===== src/rtl/seq_shift_add_multiplier.sv =====
// Multi-cycle shift-and-add multiplier, one partial product per clock, with a start/done
// handshake and a run-time choice between unsigned and two's-complement operands.
module seq_shift_add_multiplier #(
   parameter int M = 8,
   parameter int N = 8
) (
   input  logic             clk,
   input  logic             rst,
   input  logic             start,
   input  logic             signed_mode,
   input  logic [M-1:0]     a,
   input  logic [N-1:0]     b,
   output logic             busy,
   output logic             done,
   output logic [M+N-1:0]   c
);

   localparam int W  = M + N;
   localparam int CW = (N > 1) ? $clog2(N) : 1;

   typedef enum logic [1:0] {
      ST_IDLE   = 2'd0,
      ST_CALC   = 2'd1,
      ST_FINISH = 2'd2
   } state_t;

   state_t          state_q, state_d;
   logic            neg_q, neg_d;
   logic [W-1:0]    ma_q, ma_d;
   logic [N-1:0]    mb_q, mb_d;
   logic [W-1:0]    acc_q, acc_d;
   logic [CW-1:0]   cnt_q, cnt_d;
   logic [W-1:0]    c_q, c_d;
   logic            done_q, done_d;

   logic            a_neg, b_neg;
   logic [M-1:0]    a_mag;
   logic [N-1:0]    b_mag;
   logic [W-1:0]    addend;

   // Operands are multiplied as magnitudes; the sign is reapplied once at the end.
   // The most negative value negates to itself, which reads correctly as unsigned.
   assign a_neg = signed_mode & a[M-1];
   assign b_neg = signed_mode & b[N-1];
   assign a_mag = a_neg ? -a : a;
   assign b_mag = b_neg ? -b : b;

   // Partial product: the shifted multiplicand gated by the current multiplier bit.
   genvar gi;
   generate
      for (gi = 0; gi < W; gi++) begin : g_addend
         assign addend[gi] = ma_q[gi] & mb_q[0];
      end
   endgenerate

   always_comb begin
      state_d = state_q;
      neg_d   = neg_q;
      ma_d    = ma_q;
      mb_d    = mb_q;
      acc_d   = acc_q;
      cnt_d   = cnt_q;
      c_d     = c_q;
      done_d  = 1'b0;

      case (state_q)
         ST_IDLE: begin
            if (start) begin
               neg_d   = a_neg ^ b_neg;
               ma_d    = {{N{1'b0}}, a_mag};
               mb_d    = b_mag;
               acc_d   = '0;
               cnt_d   = '0;
               state_d = ST_CALC;
            end
         end
         ST_CALC: begin
            acc_d = acc_q + addend;
            ma_d  = ma_q << 1;
            mb_d  = mb_q >> 1;
            cnt_d = cnt_q + CW'(1);
            if (cnt_q == CW'(N - 1)) begin
               state_d = ST_FINISH;
            end
         end
         ST_FINISH: begin
            c_d     = neg_q ? -acc_q : acc_q;
            done_d  = 1'b1;
            state_d = ST_IDLE;
         end
         default: begin
            state_d = ST_IDLE;
         end
      endcase
   end

   always_ff @(posedge clk) begin
      if (rst) begin
         state_q <= ST_IDLE;
         neg_q   <= 1'b0;
         ma_q    <= '0;
         mb_q    <= '0;
         acc_q   <= '0;
         cnt_q   <= '0;
         c_q     <= '0;
         done_q  <= 1'b0;
      end else begin
         state_q <= state_d;
         neg_q   <= neg_d;
         ma_q    <= ma_d;
         mb_q    <= mb_d;
         acc_q   <= acc_d;
         cnt_q   <= cnt_d;
         c_q     <= c_d;
         done_q  <= done_d;
      end
   end

   assign busy = (state_q != ST_IDLE);
   assign done = done_q;
   assign c    = c_q;

endmodule


===== config.mk =====
export PLATFORM = ihp-sg13g2
export DESIGN_NAME = seq_shift_add_multiplier
export DESIGN_NICKNAME = d
export VERILOG_FILES = /design/src/rtl/seq_shift_add_multiplier.sv
export SDC_FILE = /design/constraint.sdc
export NUM_CORES = 1
export LEC_CHECK = 0
export ABC_AREA = 1
export BUFFER_PORTS_ARGS = -buffer_cell sg13g2_buf_2
export CAP_MARGIN = 40
export CELL_PAD_IN_SITES_DETAIL_PLACEMENT = 1
export CELL_PAD_IN_SITES_GLOBAL_PLACEMENT = 2
export CORE_MARGIN = 20
export CORE_UTILIZATION = 35
export DETAILED_ROUTE_END_ITERATION = 8
export GPL_ROUTABILITY_DRIVEN = 1
export PLACE_DENSITY_LB_ADDON = 0.05
export SLEW_MARGIN = 30
export SYNTH_ARGS = -nofsm -noshare
export SYNTH_HDL_FRONTEND = slang
export SYNTH_SLANG_ARGS = --single-unit

===== constraint.sdc =====
create_clock -name clk -period 2.2 [get_ports clk]
set_clock_uncertainty 0.1 [all_clocks]
set_input_delay 0.22 -clock clk [delete_from_list [all_inputs] [get_ports clk]]
set_output_delay 0.22 -clock clk [all_outputs]
set_load 0.02 [all_outputs]

==> flow_summary.json, run 1 <==
{
  "ff2ff_setup_slack_ps": 200,
  "gr-usage-all-layers": 0.0604,
  "critPathMaxFanout": 4,
  "layout.cells.most_common_list": "sg13g2_nand2_1, sg13g2_a21oi_1, sg13g2_tiehi",
  "cts_buffer_depth": 2,
  "syn_to_final_growth_pct": 20.6,
  "synthDominantCellAreaShare": 0.435,
  "top_level_ports": 38,
  "timing.rr.end": "acc_q[14]",
  "fraction_of_final_layout_cells_sized_beyond_drive_strength_1": 0.129,
  "fin_worst_hold_slack_ps": 22.9,
  "grt_pass1_vias": 3766,
  "drt_wl_total_um": 14300,
  "synthesis.area_um2": 7100,
  "cell_count_of_the_worst_reg_to_reg_path": 20,
  "cts-root-buf": "sg13g2_buf_8",
  "worst_skew_pair.late_latency_ps": 300,
  "max_freq_ghz": 0.499,
  "pins_over_their_fanout_limit": 1,
  "tritoncts": "done",
  "post_drt_wl_per_cell_um": 22.5,
  "fp.coreArea_um2": 19300,
  "grt_remaining_overflow": 0,
  "finalCriticalPeriod_ps": 2000,
  "layout.nets": 657,
  "clock_tree.htree_level_count": 4,
  "r2r_start": "ma_q[0]",
  "routed_via_count": 3552,
  "dp.final_hpwl_um": 11500,
  "synth_seq_area_share": 0.435,
  "cp-startpoint": "ma_q[0]",
  "total_leakage_power_nw": 657,
  "place_worst_setup_slack_ps": 121,
  "result_of_the_run": "finished, violations left",
  "die_height_um": 182,
  "setup.worst_path.end_class": "register",
  "setup-violations-final": 0,
  "synth-simple-area-share": 0.233,
  "finalWeightedCongestion": 0.510,
  "hold_viol_final": 0,
  "post_synth.cell_area_avg_um2": 13.9,
  "finalCritPeriodShare": 0.910,
  "detail_route.first_pass.iterations": 4,
  "initial_core_util": 0.367,
  "peak_supply_drop_v": 0.00624,
  "route.antenna.remaining_nets": 0,
  "cap_violations": 0,
  "synthesized_area_fraction_occupied_by_ao_oa_aoi_and_oai_cells": 0.198,
  "slew-limit-headroom": 0.840,
  "worstSetupPathType": "register to register",
  "dr.first_iter.drc_count": 140,
  "clock-sinks": 63,
  "route.detailed.vias_per_inst": 5.58,
  "clk_transition_reported_paths_ps": 30,
  "design.die.area_um2": 33300,
  "rows": 36,
  "setup_total_negative_slack_ps": 0,
  "postSynthCellCount": 510,
  "die_width_um": 182,
  "power_density_nw_per_um2": 384,
  "endpoint": "acc_q[14]",
  "antenna_violations_before_repair": 0,
  "timing.hold.worst.start": "rst",
  "grt_max_degree": 17,
  "wire_length_of_the_first_global_routing_pass_um": 23200,
  "cts_inserted_buffers": 17,
  "yosys_warnings": 1,
  "tap-cell-count": 0,
  "final_common_cell": "sg13g2_nand2_1",
  "synth.ff_latch_count": 63,
  "combinational_family_with_the_most_area_after_synthesis": "simple AND/OR/NAND/NOR gates",
  "n_antenna_cell": 0,
  "finalWorstSetupSlack_ps": 198,
  "drv_slew": 0,
  "tightestPinTransition_ps": 401,
  "type_of_the_most_critical_hold_path": "input port to register",
  "synth.top_cells.by_area": "sg13g2_dfrbpq_1, sg13g2_a21oi_1, sg13g2_nand2_1",
  "timing.critical_path.arrival_ps": 2060,
  "drc_errors": 0,
  "synth.area.mux_share": 0,
  "synthXorXnorAreaFrac": 0.0409,
  "yosysUniqueCellTypes": 29,
  "port_bufs": 37,
  "timing.critical_path.from_type": "register",
  "violated_checks": "fanout limit",
  "critical_path_data_required_time_ps": 2260,
  "post-synth-top-area-cell": "sg13g2_dfrbpq_1"
}
## flip-flops by register name, indices dropped and copies added, names as in the netlist
signal,flops
c,16
cnt_q,3
ma_q,16
state_q,2
done,1
mb_q,8
acc_q,16
neg_q,1
## worst min-delay path by stage
stage	to	slack (ps)	cells after the start
2_1_floorplan	cnt_q[1]	160	2
3_3_place_gp	cnt_q[1]	180	2
3_5_place_dp	cnt_q[1]	180	2
4_1_cts	mb_q[7]	10	3
5_1_grt	mb_q[7]	30	3
6_report	mb_q[6]	20	2
## layout make-up
cell class / count / area [um2]
Inverter: 54 / 307
Tie cell: 63 / 457
Multi-Input combinational cell: 365 / 3360
Sequential cell: 63 / 3090
Clock buffer: 17 / 749
Timing Repair Buffer: 73 / 599
Fill cell: 1402 / 10800
Clock inverter: 1 / 5.44
## through the flow
stage / power [mW] / area (um2) / cells / util
2_1_floorplan: 1.76 / 7550 / 572 / -
3_3_place_gp: 1.80 / 7780 / 615 / 0.402
3_5_place_dp: 1.81 / 7780 / 615 / 0.402
4_1_cts: 3.32 / 8540 / 633 / 0.442
5_1_grt: 3.40 / 8560 / 636 / 0.443
6_report: 3.29 / 8560 / 636 / 0.443
## synthesized netlist by cell type
master           count
sg13g2_nand2_1      78
sg13g2_tiehi         1
sg13g2_buf_16        1
sg13g2_buf_8         5
sg13g2_a22oi_1      26
sg13g2_inv_8         1
sg13g2_nand3b_1      5
sg13g2_nor4_1        1
sg13g2_nor3_1       10
sg13g2_or3_1         1
sg13g2_buf_4         4
sg13g2_nor2b_2       2
sg13g2_nor2_1       32
sg13g2_nand2_2      20
sg13g2_o21ai_1      47
sg13g2_dfrbpq_1     63
sg13g2_a21oi_1      74
sg13g2_nand2b_1     10
sg13g2_inv_1        53
sg13g2_a21oi_2       1
sg13g2_buf_1        17
sg13g2_a221oi_1      1
sg13g2_xnor2_1      17
sg13g2_nor2b_1       5
sg13g2_nand3_1      28
sg13g2_xor2_1        3
sg13g2_and3_1        1
sg13g2_or2_1         2
sg13g2_nor3_2        1
## cells by family (layout without fill, tap and decap cells)
family	Yosys count	count (layout)
buf+inv	81	145
xor+xnor	20	20
other cells	1	63
compound gates	149	149
simple gates	196	196
flops	63	63
## worst max-delay path, cell delays in order (launching register included)
cell	delay, ps
sg13g2_dfrbpq_1	220
sg13g2_nand3_1	150
sg13g2_o21ai_1	190
sg13g2_nand2_2	80
sg13g2_nand2_2	50
sg13g2_nand2_2	50
sg13g2_nand3_1	60
sg13g2_nand2_2	70
sg13g2_nand2_2	40
sg13g2_nand3_1	130
sg13g2_nand2_2	60
sg13g2_nand3_1	90
sg13g2_nand2_2	60
sg13g2_nand2_2	60
sg13g2_nand2_2	40
sg13g2_nand3_1	120
sg13g2_nand2_2	60
sg13g2_nand2_2	50
sg13g2_nand2_2	30
sg13g2_nand3_1	90
sg13g2_a21oi_2	70
## what timing repair did
| item | in CTS | in global routing |
|---|---|---|
| hold endpoints to repair | 0 | 0 |
| setup buffers | 0 | 3 |
| setup endpoints to repair | 0 | 2 |
| hold buffers | 0 | 0 |
| gates resized for setup | 0 | 3 |
## report_power, final
part	total [mW]	switching (mW)	internal (mW)
logic	0.187	0.127	0.0592
registers	1.61	0.0174	1.59
clock network	1.50	0.410	1.09
## layer usage
| metal | share of wire | wire (um) | GRT usage |
|---|---|---|---|
| Metal2 | 0.53 | 7520 | 0.146 |
| Metal3 | 0.46 | 6570 | 0.100 |
| Metal4 | 0.013 | 183 | 0 |
| Metal5 | 0 | 0 | 0 |
(Power assumes the default switching activity.)
==> inputs of run 2 (changes only) <==
CORE_UTILIZATION = 38   (was 35)
CTS_CLUSTER_SIZE = 6   (was default)
==> run 2 against run 1 <==
The run still ends with fanout limit unresolved. Via count shrank 1.3%. Register-to-register slack gained 30 ps. Sequential share of layout area is 1.3 points higher. Cell area down 3.7%. Clock power decreased by 41%. Die area shrank 6.2%. Power down 19%. Global-route usage up 0.45 points. Largest cell class unchanged. Fmax is 1.7% higher. Critical path depth rose by 1. Clock-buffer cell count is the same.
==> flow_summary.json, run 2 (synthesis gave the netlist of run 1 again) <==
{
  "worstSetupPathType": "register to register",
  "cts-root-buf": "sg13g2_buf_4",
  "cell_count_of_the_worst_reg_to_reg_path": 21,
  "fin_area_um2": 8250,
  "initial_core_util": 0.394,
  "design.die.area_um2": 31200,
  "clock-sinks": 63,
  "grt_max_degree": 17,
  "wire_length_of_the_first_global_routing_pass_um": 23300,
  "worstPathCellList": "buf_1, nand3_1, o21ai_1, nand2_2, nand2_2, nand2_2, nand3_1, nand3_1, nand2_2, nand3_1, nand2_1, nand2_2, nand2_2, nand3_1, nand2_2, nand2_2, nand2_2, nand2_2, nand2_2, nand3_1, a21oi_1",
  "dp.final_hpwl_um": 11300,
  "fin_worst_hold_slack_ps": 15.9,
  "violated_checks": "fanout limit",
  "setup-violations-final": 0,
  "layout.cells.most_common_list": "sg13g2_nand2_1, sg13g2_a21oi_1, sg13g2_dfrbpq_1, sg13g2_tiehi, sg13g2_inv_1",
  "fillCellCount": 1346,
  "cap_violations": 0,
  "tightestPinTransition_ps": 497,
  "slowest_stage_delay_on_critical_path_ps": 210,
  "die_width_um": 177,
  "cp.buffers_inverters": 1,
  "port_bufs": 37,
  "die_height_um": 177,
  "hold_viol_final": 0,
  "cts_buffer_depth": 2,
  "worst_path_most_repeated_cell": "sg13g2_nand2_2",
  "tritoncts": "done",
  "rsz0062_at_grt": "no",
  "post_drt_wl_per_cell_um": 22.6,
  "grt_remaining_overflow": 0,
  "post-place-cells": 613,
  "fraction_of_final_layout_cells_sized_beyond_drive_strength_1": 0.131,
  "grt_pass1_vias": 3681,
  "layout.nets": 657,
  "antenna_violations_before_repair": 0,
  "critical_path_data_required_time_ps": 2300,
  "power_density_nw_per_um2": 324,
  "slew-limit-headroom": 0.802,
  "r2r_start": "mb_q[0]",
  "setup_total_negative_slack_ps": 0,
  "worst_skew_pair.late_latency_ps": 330,
  "finalWeightedCongestion": 0.508,
  "syn_to_final_growth_pct": 16.1,
  "route.antenna.remaining_nets": 0,
  "total_leakage_power_nw": 582,
  "routed_via_count": 3507,
  "setup.worst_path.end_class": "register",
  "ff2ff_setup_slack_ps": 230,
  "drc_errors": 0,
  "pins_over_their_fanout_limit": 1,
  "final-instance-count-excl-fill": 636,
  "path_delay_family": "simple AND/OR/NAND/NOR gates",
  "finalCriticalPeriod_ps": 1970,
  "drt_wl_total_um": 14400,
  "type_of_the_most_critical_hold_path": "input port to register",
  "top_level_ports": 38,
  "clock_tree.htree_level_count": 4,
  "power.total_mw": 2.67,
  "rows": 35,
  "final_common_cell": "sg13g2_nand2_1",
  "route.detailed.vias_per_inst": 5.51,
  "whs_endpoint": "ma_q[0]",
  "clk_transition_reported_paths_ps": 30,
  "result_of_the_run": "finished, violations left",
  "drv_slew": 0,
  "max_freq_ghz": 0.508,
  "tap-cell-count": 0,
  "timing.rr.end": "acc_q[15]",
  "placed_area_um2": 7770,
  "worst_path_max_delay_cell": "sg13g2_dfrbpq_1",
  "timing.hold.worst.start": "a[0]",
  "finalCritPeriodShare": 0.894,
  "peak_supply_drop_v": 0.00318,
  "fp.coreArea_um2": 18000,
  "cts_inserted_buffers": 17,
  "critPathMaxFanout": 6,
  "n_antenna_cell": 0,
  "timing.critical_path.from_type": "register",
  "timing.hold.worst_path_depth": 3,
  "detail_route.first_pass.iterations": 4,
  "dr.first_iter.drc_count": 130,
  "gr-usage-all-layers": 0.0649,
  "timing.critical_path.arrival_ps": 2070
}
[run 2: worst max path at each step]
| stage | end | cells past startpoint | slack, ps | startpoint |
|---|---|---|---|---|
| global placement | acc_q[14] | 20 | 270 | acc_q[0] |
| finish | acc_q[15] | 21 | 230 | mb_q[0] |
| CTS | c[15] | 14 | 130 | acc_q[2] |
| floorplan | acc_q[14] | 21 | 350 | mb_q[0] |
| global route | c[15] | 14 | 20 | acc_q[0] |
| detailed placement | c[15] | 14 | 180 | acc_q[2] |
[run 2: timing repair]
| item | 4_1_cts | 5_1_grt |
|---|---|---|
| hold buffers | 3 | 0 |
| endpoints found under the setup margin | 0 | 3 |
| resized for setup | 0 | 4 |
| endpoints found under the hold margin | 4 | 0 |
| setup buffers | 0 | 2 |
[run 2: where the power goes]
part | internal, mW | total, mW | switching [mW]
sequential | 1.59 | 1.60 | 0.0159
combinational | 0.0620 | 0.190 | 0.128
clock | 0.548 | 0.881 | 0.332
[run 2: area by class of cell]
class,instances,area [um2],share of cell area
Tie cell,63,457,0.0554
Inverter,54,307,0.0372
Sequential cell,63,3090,0.374
Clock inverter,1,5.44,0.000660
Clock buffer,17,392,0.0475
Timing Repair Buffer,73,626,0.0759
Multi-Input combinational cell,365,3370,0.409
[run 2: worst register-to-register path: cells and delay by family, from the launching register on]
kind | cells | stage delay (ps)
AOI/OAI and AO/OA | 2 | 180
DFF | 1 | 210
and+or+nand+nor | 18 | 1200
buffers and inverters | 1 | 140
[run 2: per-stage QoR]
stage	setup slack (ps)	util
floorplan	349	-
global placement	266	0.431
detailed placement	177	0.431
CTS	126	0.455
global route	16.3	0.457
finish	232	0.457
[run 2: routing by layer]
| metal | GRT usage | routed length [um] | up-vias |
|---|---|---|---|
| Metal5 | 0 | 13 | - |
| Metal4 | 0 | 225 | 2 |
| Metal1 | - | - | 1939 |
| Metal2 | 0.166 | 7920 | 1527 |
| Metal3 | 0.101 | 6230 | 39 |
==> inputs of run 3 (changes only) <==
CELL_PAD_IN_SITES_DETAIL_PLACEMENT = 0   (was 1)
CELL_PAD_IN_SITES_GLOBAL_PLACEMENT = 1   (was 2)
CORE_UTILIZATION = 47   (was 38)
PLACE_DENSITY_LB_ADDON = 0.1   (was 0.05)
==> run 3 against run 2 <==
The flow still finishes with violations (fanout limit). Global-route usage rose by 0.23 points. Via count grew 1.1%. Cell count up 0.63%. Cell area grew 0.18%. Combinational power is 2% lower. Clock-buffer cell count is the same. Critical endpoint is now c[15].
==> flow_summary.json, run 3 (synthesis gave the netlist of run 1 again) <==
{
  "worst_path_max_delay_cell": "sg13g2_dfrbpq_1",
  "antenna_violations_before_repair": 0,
  "fraction_of_final_layout_cells_sized_beyond_drive_strength_1": 0.127,
  "wire_length_of_the_first_global_routing_pass_um": 20700,
  "critical_path_data_required_time_ps": 2300,
  "pins_over_their_fanout_limit": 1,
  "hold_viol_final": 0,
  "slowest_stage_delay_on_critical_path_ps": 210,
  "route.antenna.remaining_nets": 0,
  "tap-cell-count": 0,
  "tritoncts": "done",
  "finalWorstSetupSlack_ps": 242,
  "die_height_um": 163,
  "post_drt_wl_per_cell_um": 19.4,
  "finalCriticalPeriod_ps": 1960,
  "detail_route.first_pass.iterations": 4,
  "drc_errors": 0,
  "multiInputGateArea_um2": 3360,
  "die_width_um": 163,
  "total_leakage_power_nw": 407,
  "grt_remaining_overflow": 0,
  "design.die.area_um2": 26500,
  "cts-root-buf": "sg13g2_buf_4",
  "result_of_the_run": "finished, violations left",
  "max_freq_ghz": 0.511,
  "rows": 31,
  "place_worst_setup_slack_ps": 207,
  "clock-sinks": 63,
  "worst_skew_pair.late_latency_ps": 330,
  "layout.nets": 661,
  "slew-limit-headroom": 0.834,
  "cts_inserted_buffers": 17,
  "setup-violations-final": 0,
  "fp.coreArea_um2": 14300,
  "cell_count_of_the_worst_reg_to_reg_path": 14,
  "finalWeightedCongestion": 0.508,
  "type_of_the_most_critical_hold_path": "input port to register",
  "dr.first_iter.drc_count": 141,
  "final_common_cell": "sg13g2_nand2_1",
  "syn_to_final_growth_pct": 16.3,
  "peak_supply_drop_v": 0.00489,
  "cap_violations": 0,
  "top_level_ports": 38,
  "drt_wl_total_um": 12400,
  "final_core_utilization": 0.576,
  "timing.rr.end": "c[15]",
  "rsz0062_at_grt": "no",
  "clk_transition_reported_paths_ps": 30,
  "timing.critical_path.arrival_ps": 2060,
  "worstPathCellList": "inv_1, nand3b_1, nand2b_1, nor3_2, nand3_1, nand2b_1, nor2_1, inv_1, nor3_1, nand2_1, o21ai_1, o21ai_1, xnor2_1, a22oi_1",
  "routed_via_count": 3547,
  "tightestPinTransition_ps": 416,
  "finalCritPeriodShare": 0.890,
  "r2r_start": "acc_q[2]",
  "power.total_mw": 2.66,
  "cp.buffers_inverters": 2,
  "register_cell_area_after_layout_um2": 3090,
  "timing.hold.worst_path_depth": 3,
  "n_antenna_cell": 0,
  "worstSetupPathType": "register to register",
  "violated_checks": "fanout limit",
  "ff2ff_setup_slack_ps": 240,
  "path_delay_family": "simple AND/OR/NAND/NOR gates",
  "initial_core_util": 0.495,
  "grt_pass1_vias": 3650,
  "layout.cells.most_common_list": "sg13g2_nand2_1, sg13g2_a21oi_1, sg13g2_tiehi",
  "drv_slew": 0,
  "grt_max_degree": 17,
  "clock_tree.htree_level_count": 4,
  "critPathMaxFanout": 4,
  "dp.final_hpwl_um": 9640,
  "timing.critical_path.from_type": "register",
  "route.detailed.vias_per_inst": 5.54,
  "setup_total_negative_slack_ps": 0,
  "fillCellCount": 854,
  "whs_endpoint": "ma_q[0]",
  "timing.hold.worst.start": "a[0]",
  "setup.worst_path.end_class": "register",
  "gr-usage-all-layers": 0.0672,
  "power_density_nw_per_um2": 322,
  "fin_worst_hold_slack_ps": 35.1,
  "cts_buffer_depth": 2,
  "port_bufs": 37
}
==> run 3: cell types whose count changed in the layout (fill, tap and decap cells not counted) <==
cell             change
sg13g2_buf_1         +4
sg13g2_dfrbpq_1      -1
sg13g2_dfrbpq_2      +1
sg13g2_nand2b_1      +1
sg13g2_nand2b_2      -1
sg13g2_nor2_1        +1
sg13g2_nor2_2        -1
sg13g2_nor3_1        +1
sg13g2_nor3_2        -1
==> run 3: repair_timing <==
action,CTS,global route
hold buffers,3,0
setup buffers,0,4
endpoints found under the hold margin,3,0
gates resized for setup,0,1
endpoints found under the setup margin,0,2
==> run 3: through the flow <==
stage / instance area [um2] / cells
3_5_place_dp: 7780 / 615
3_3_place_gp: 7780 / 615
2_1_floorplan: 7550 / 572
4_1_cts: 8230 / 636
6_report: 8260 / 640
5_1_grt: 8260 / 640
==> run 3: layout make-up <==
cell class	instances	share of cell area
flip-flops and latches	63	0.374
clock buffers	17	0.0474
clock inverters	1	0.000659
inverters	54	0.0371
repair buffers	77	0.0793
multi-input cells	365	0.406
tie cells	63	0.0553
==> run 3: worst max path at each step <==
| stage | startpoint | endpoint | slack [ps] | cells past startpoint |
|---|---|---|---|---|
| 2_1_floorplan | mb_q[0] | acc_q[14] | 350 | 21 |
| 3_3_place_gp | acc_q[0] | acc_q[14] | 280 | 20 |
| 3_5_place_dp | acc_q[0] | acc_q[14] | 210 | 20 |
| 4_1_cts | acc_q[0] | acc_q[14] | 190 | 20 |
| 5_1_grt | mb_q[0] | acc_q[14] | 30 | 20 |
| 6_report | acc_q[2] | c[15] | 240 | 14 |
==> run 3: worst min-delay path, delay by kind of cell <==
kind | cells | cell delay, ps
AOI/OAI and AO/OA | 1 | 90
and+or+nand+nor | 1 | 50
buffers and inverters | 1 | 70
==> run 3: where the power goes <==
| part | internal, mW | total [mW] | switching, mW |
|---|---|---|---|
| combinational | 0.0618 | 0.186 | 0.125 |
| clock | 0.548 | 0.868 | 0.320 |
| sequential | 1.59 | 1.60 | 0.0145 |
==> run 3: routing by layer <==
layer   vias up  routed length (um)  track usage
Metal3       61                5680        0.113
Metal2     1538                6490        0.161
Metal4        0                 250            0
Metal5        -                   0            0
Metal1     1948                   -            -
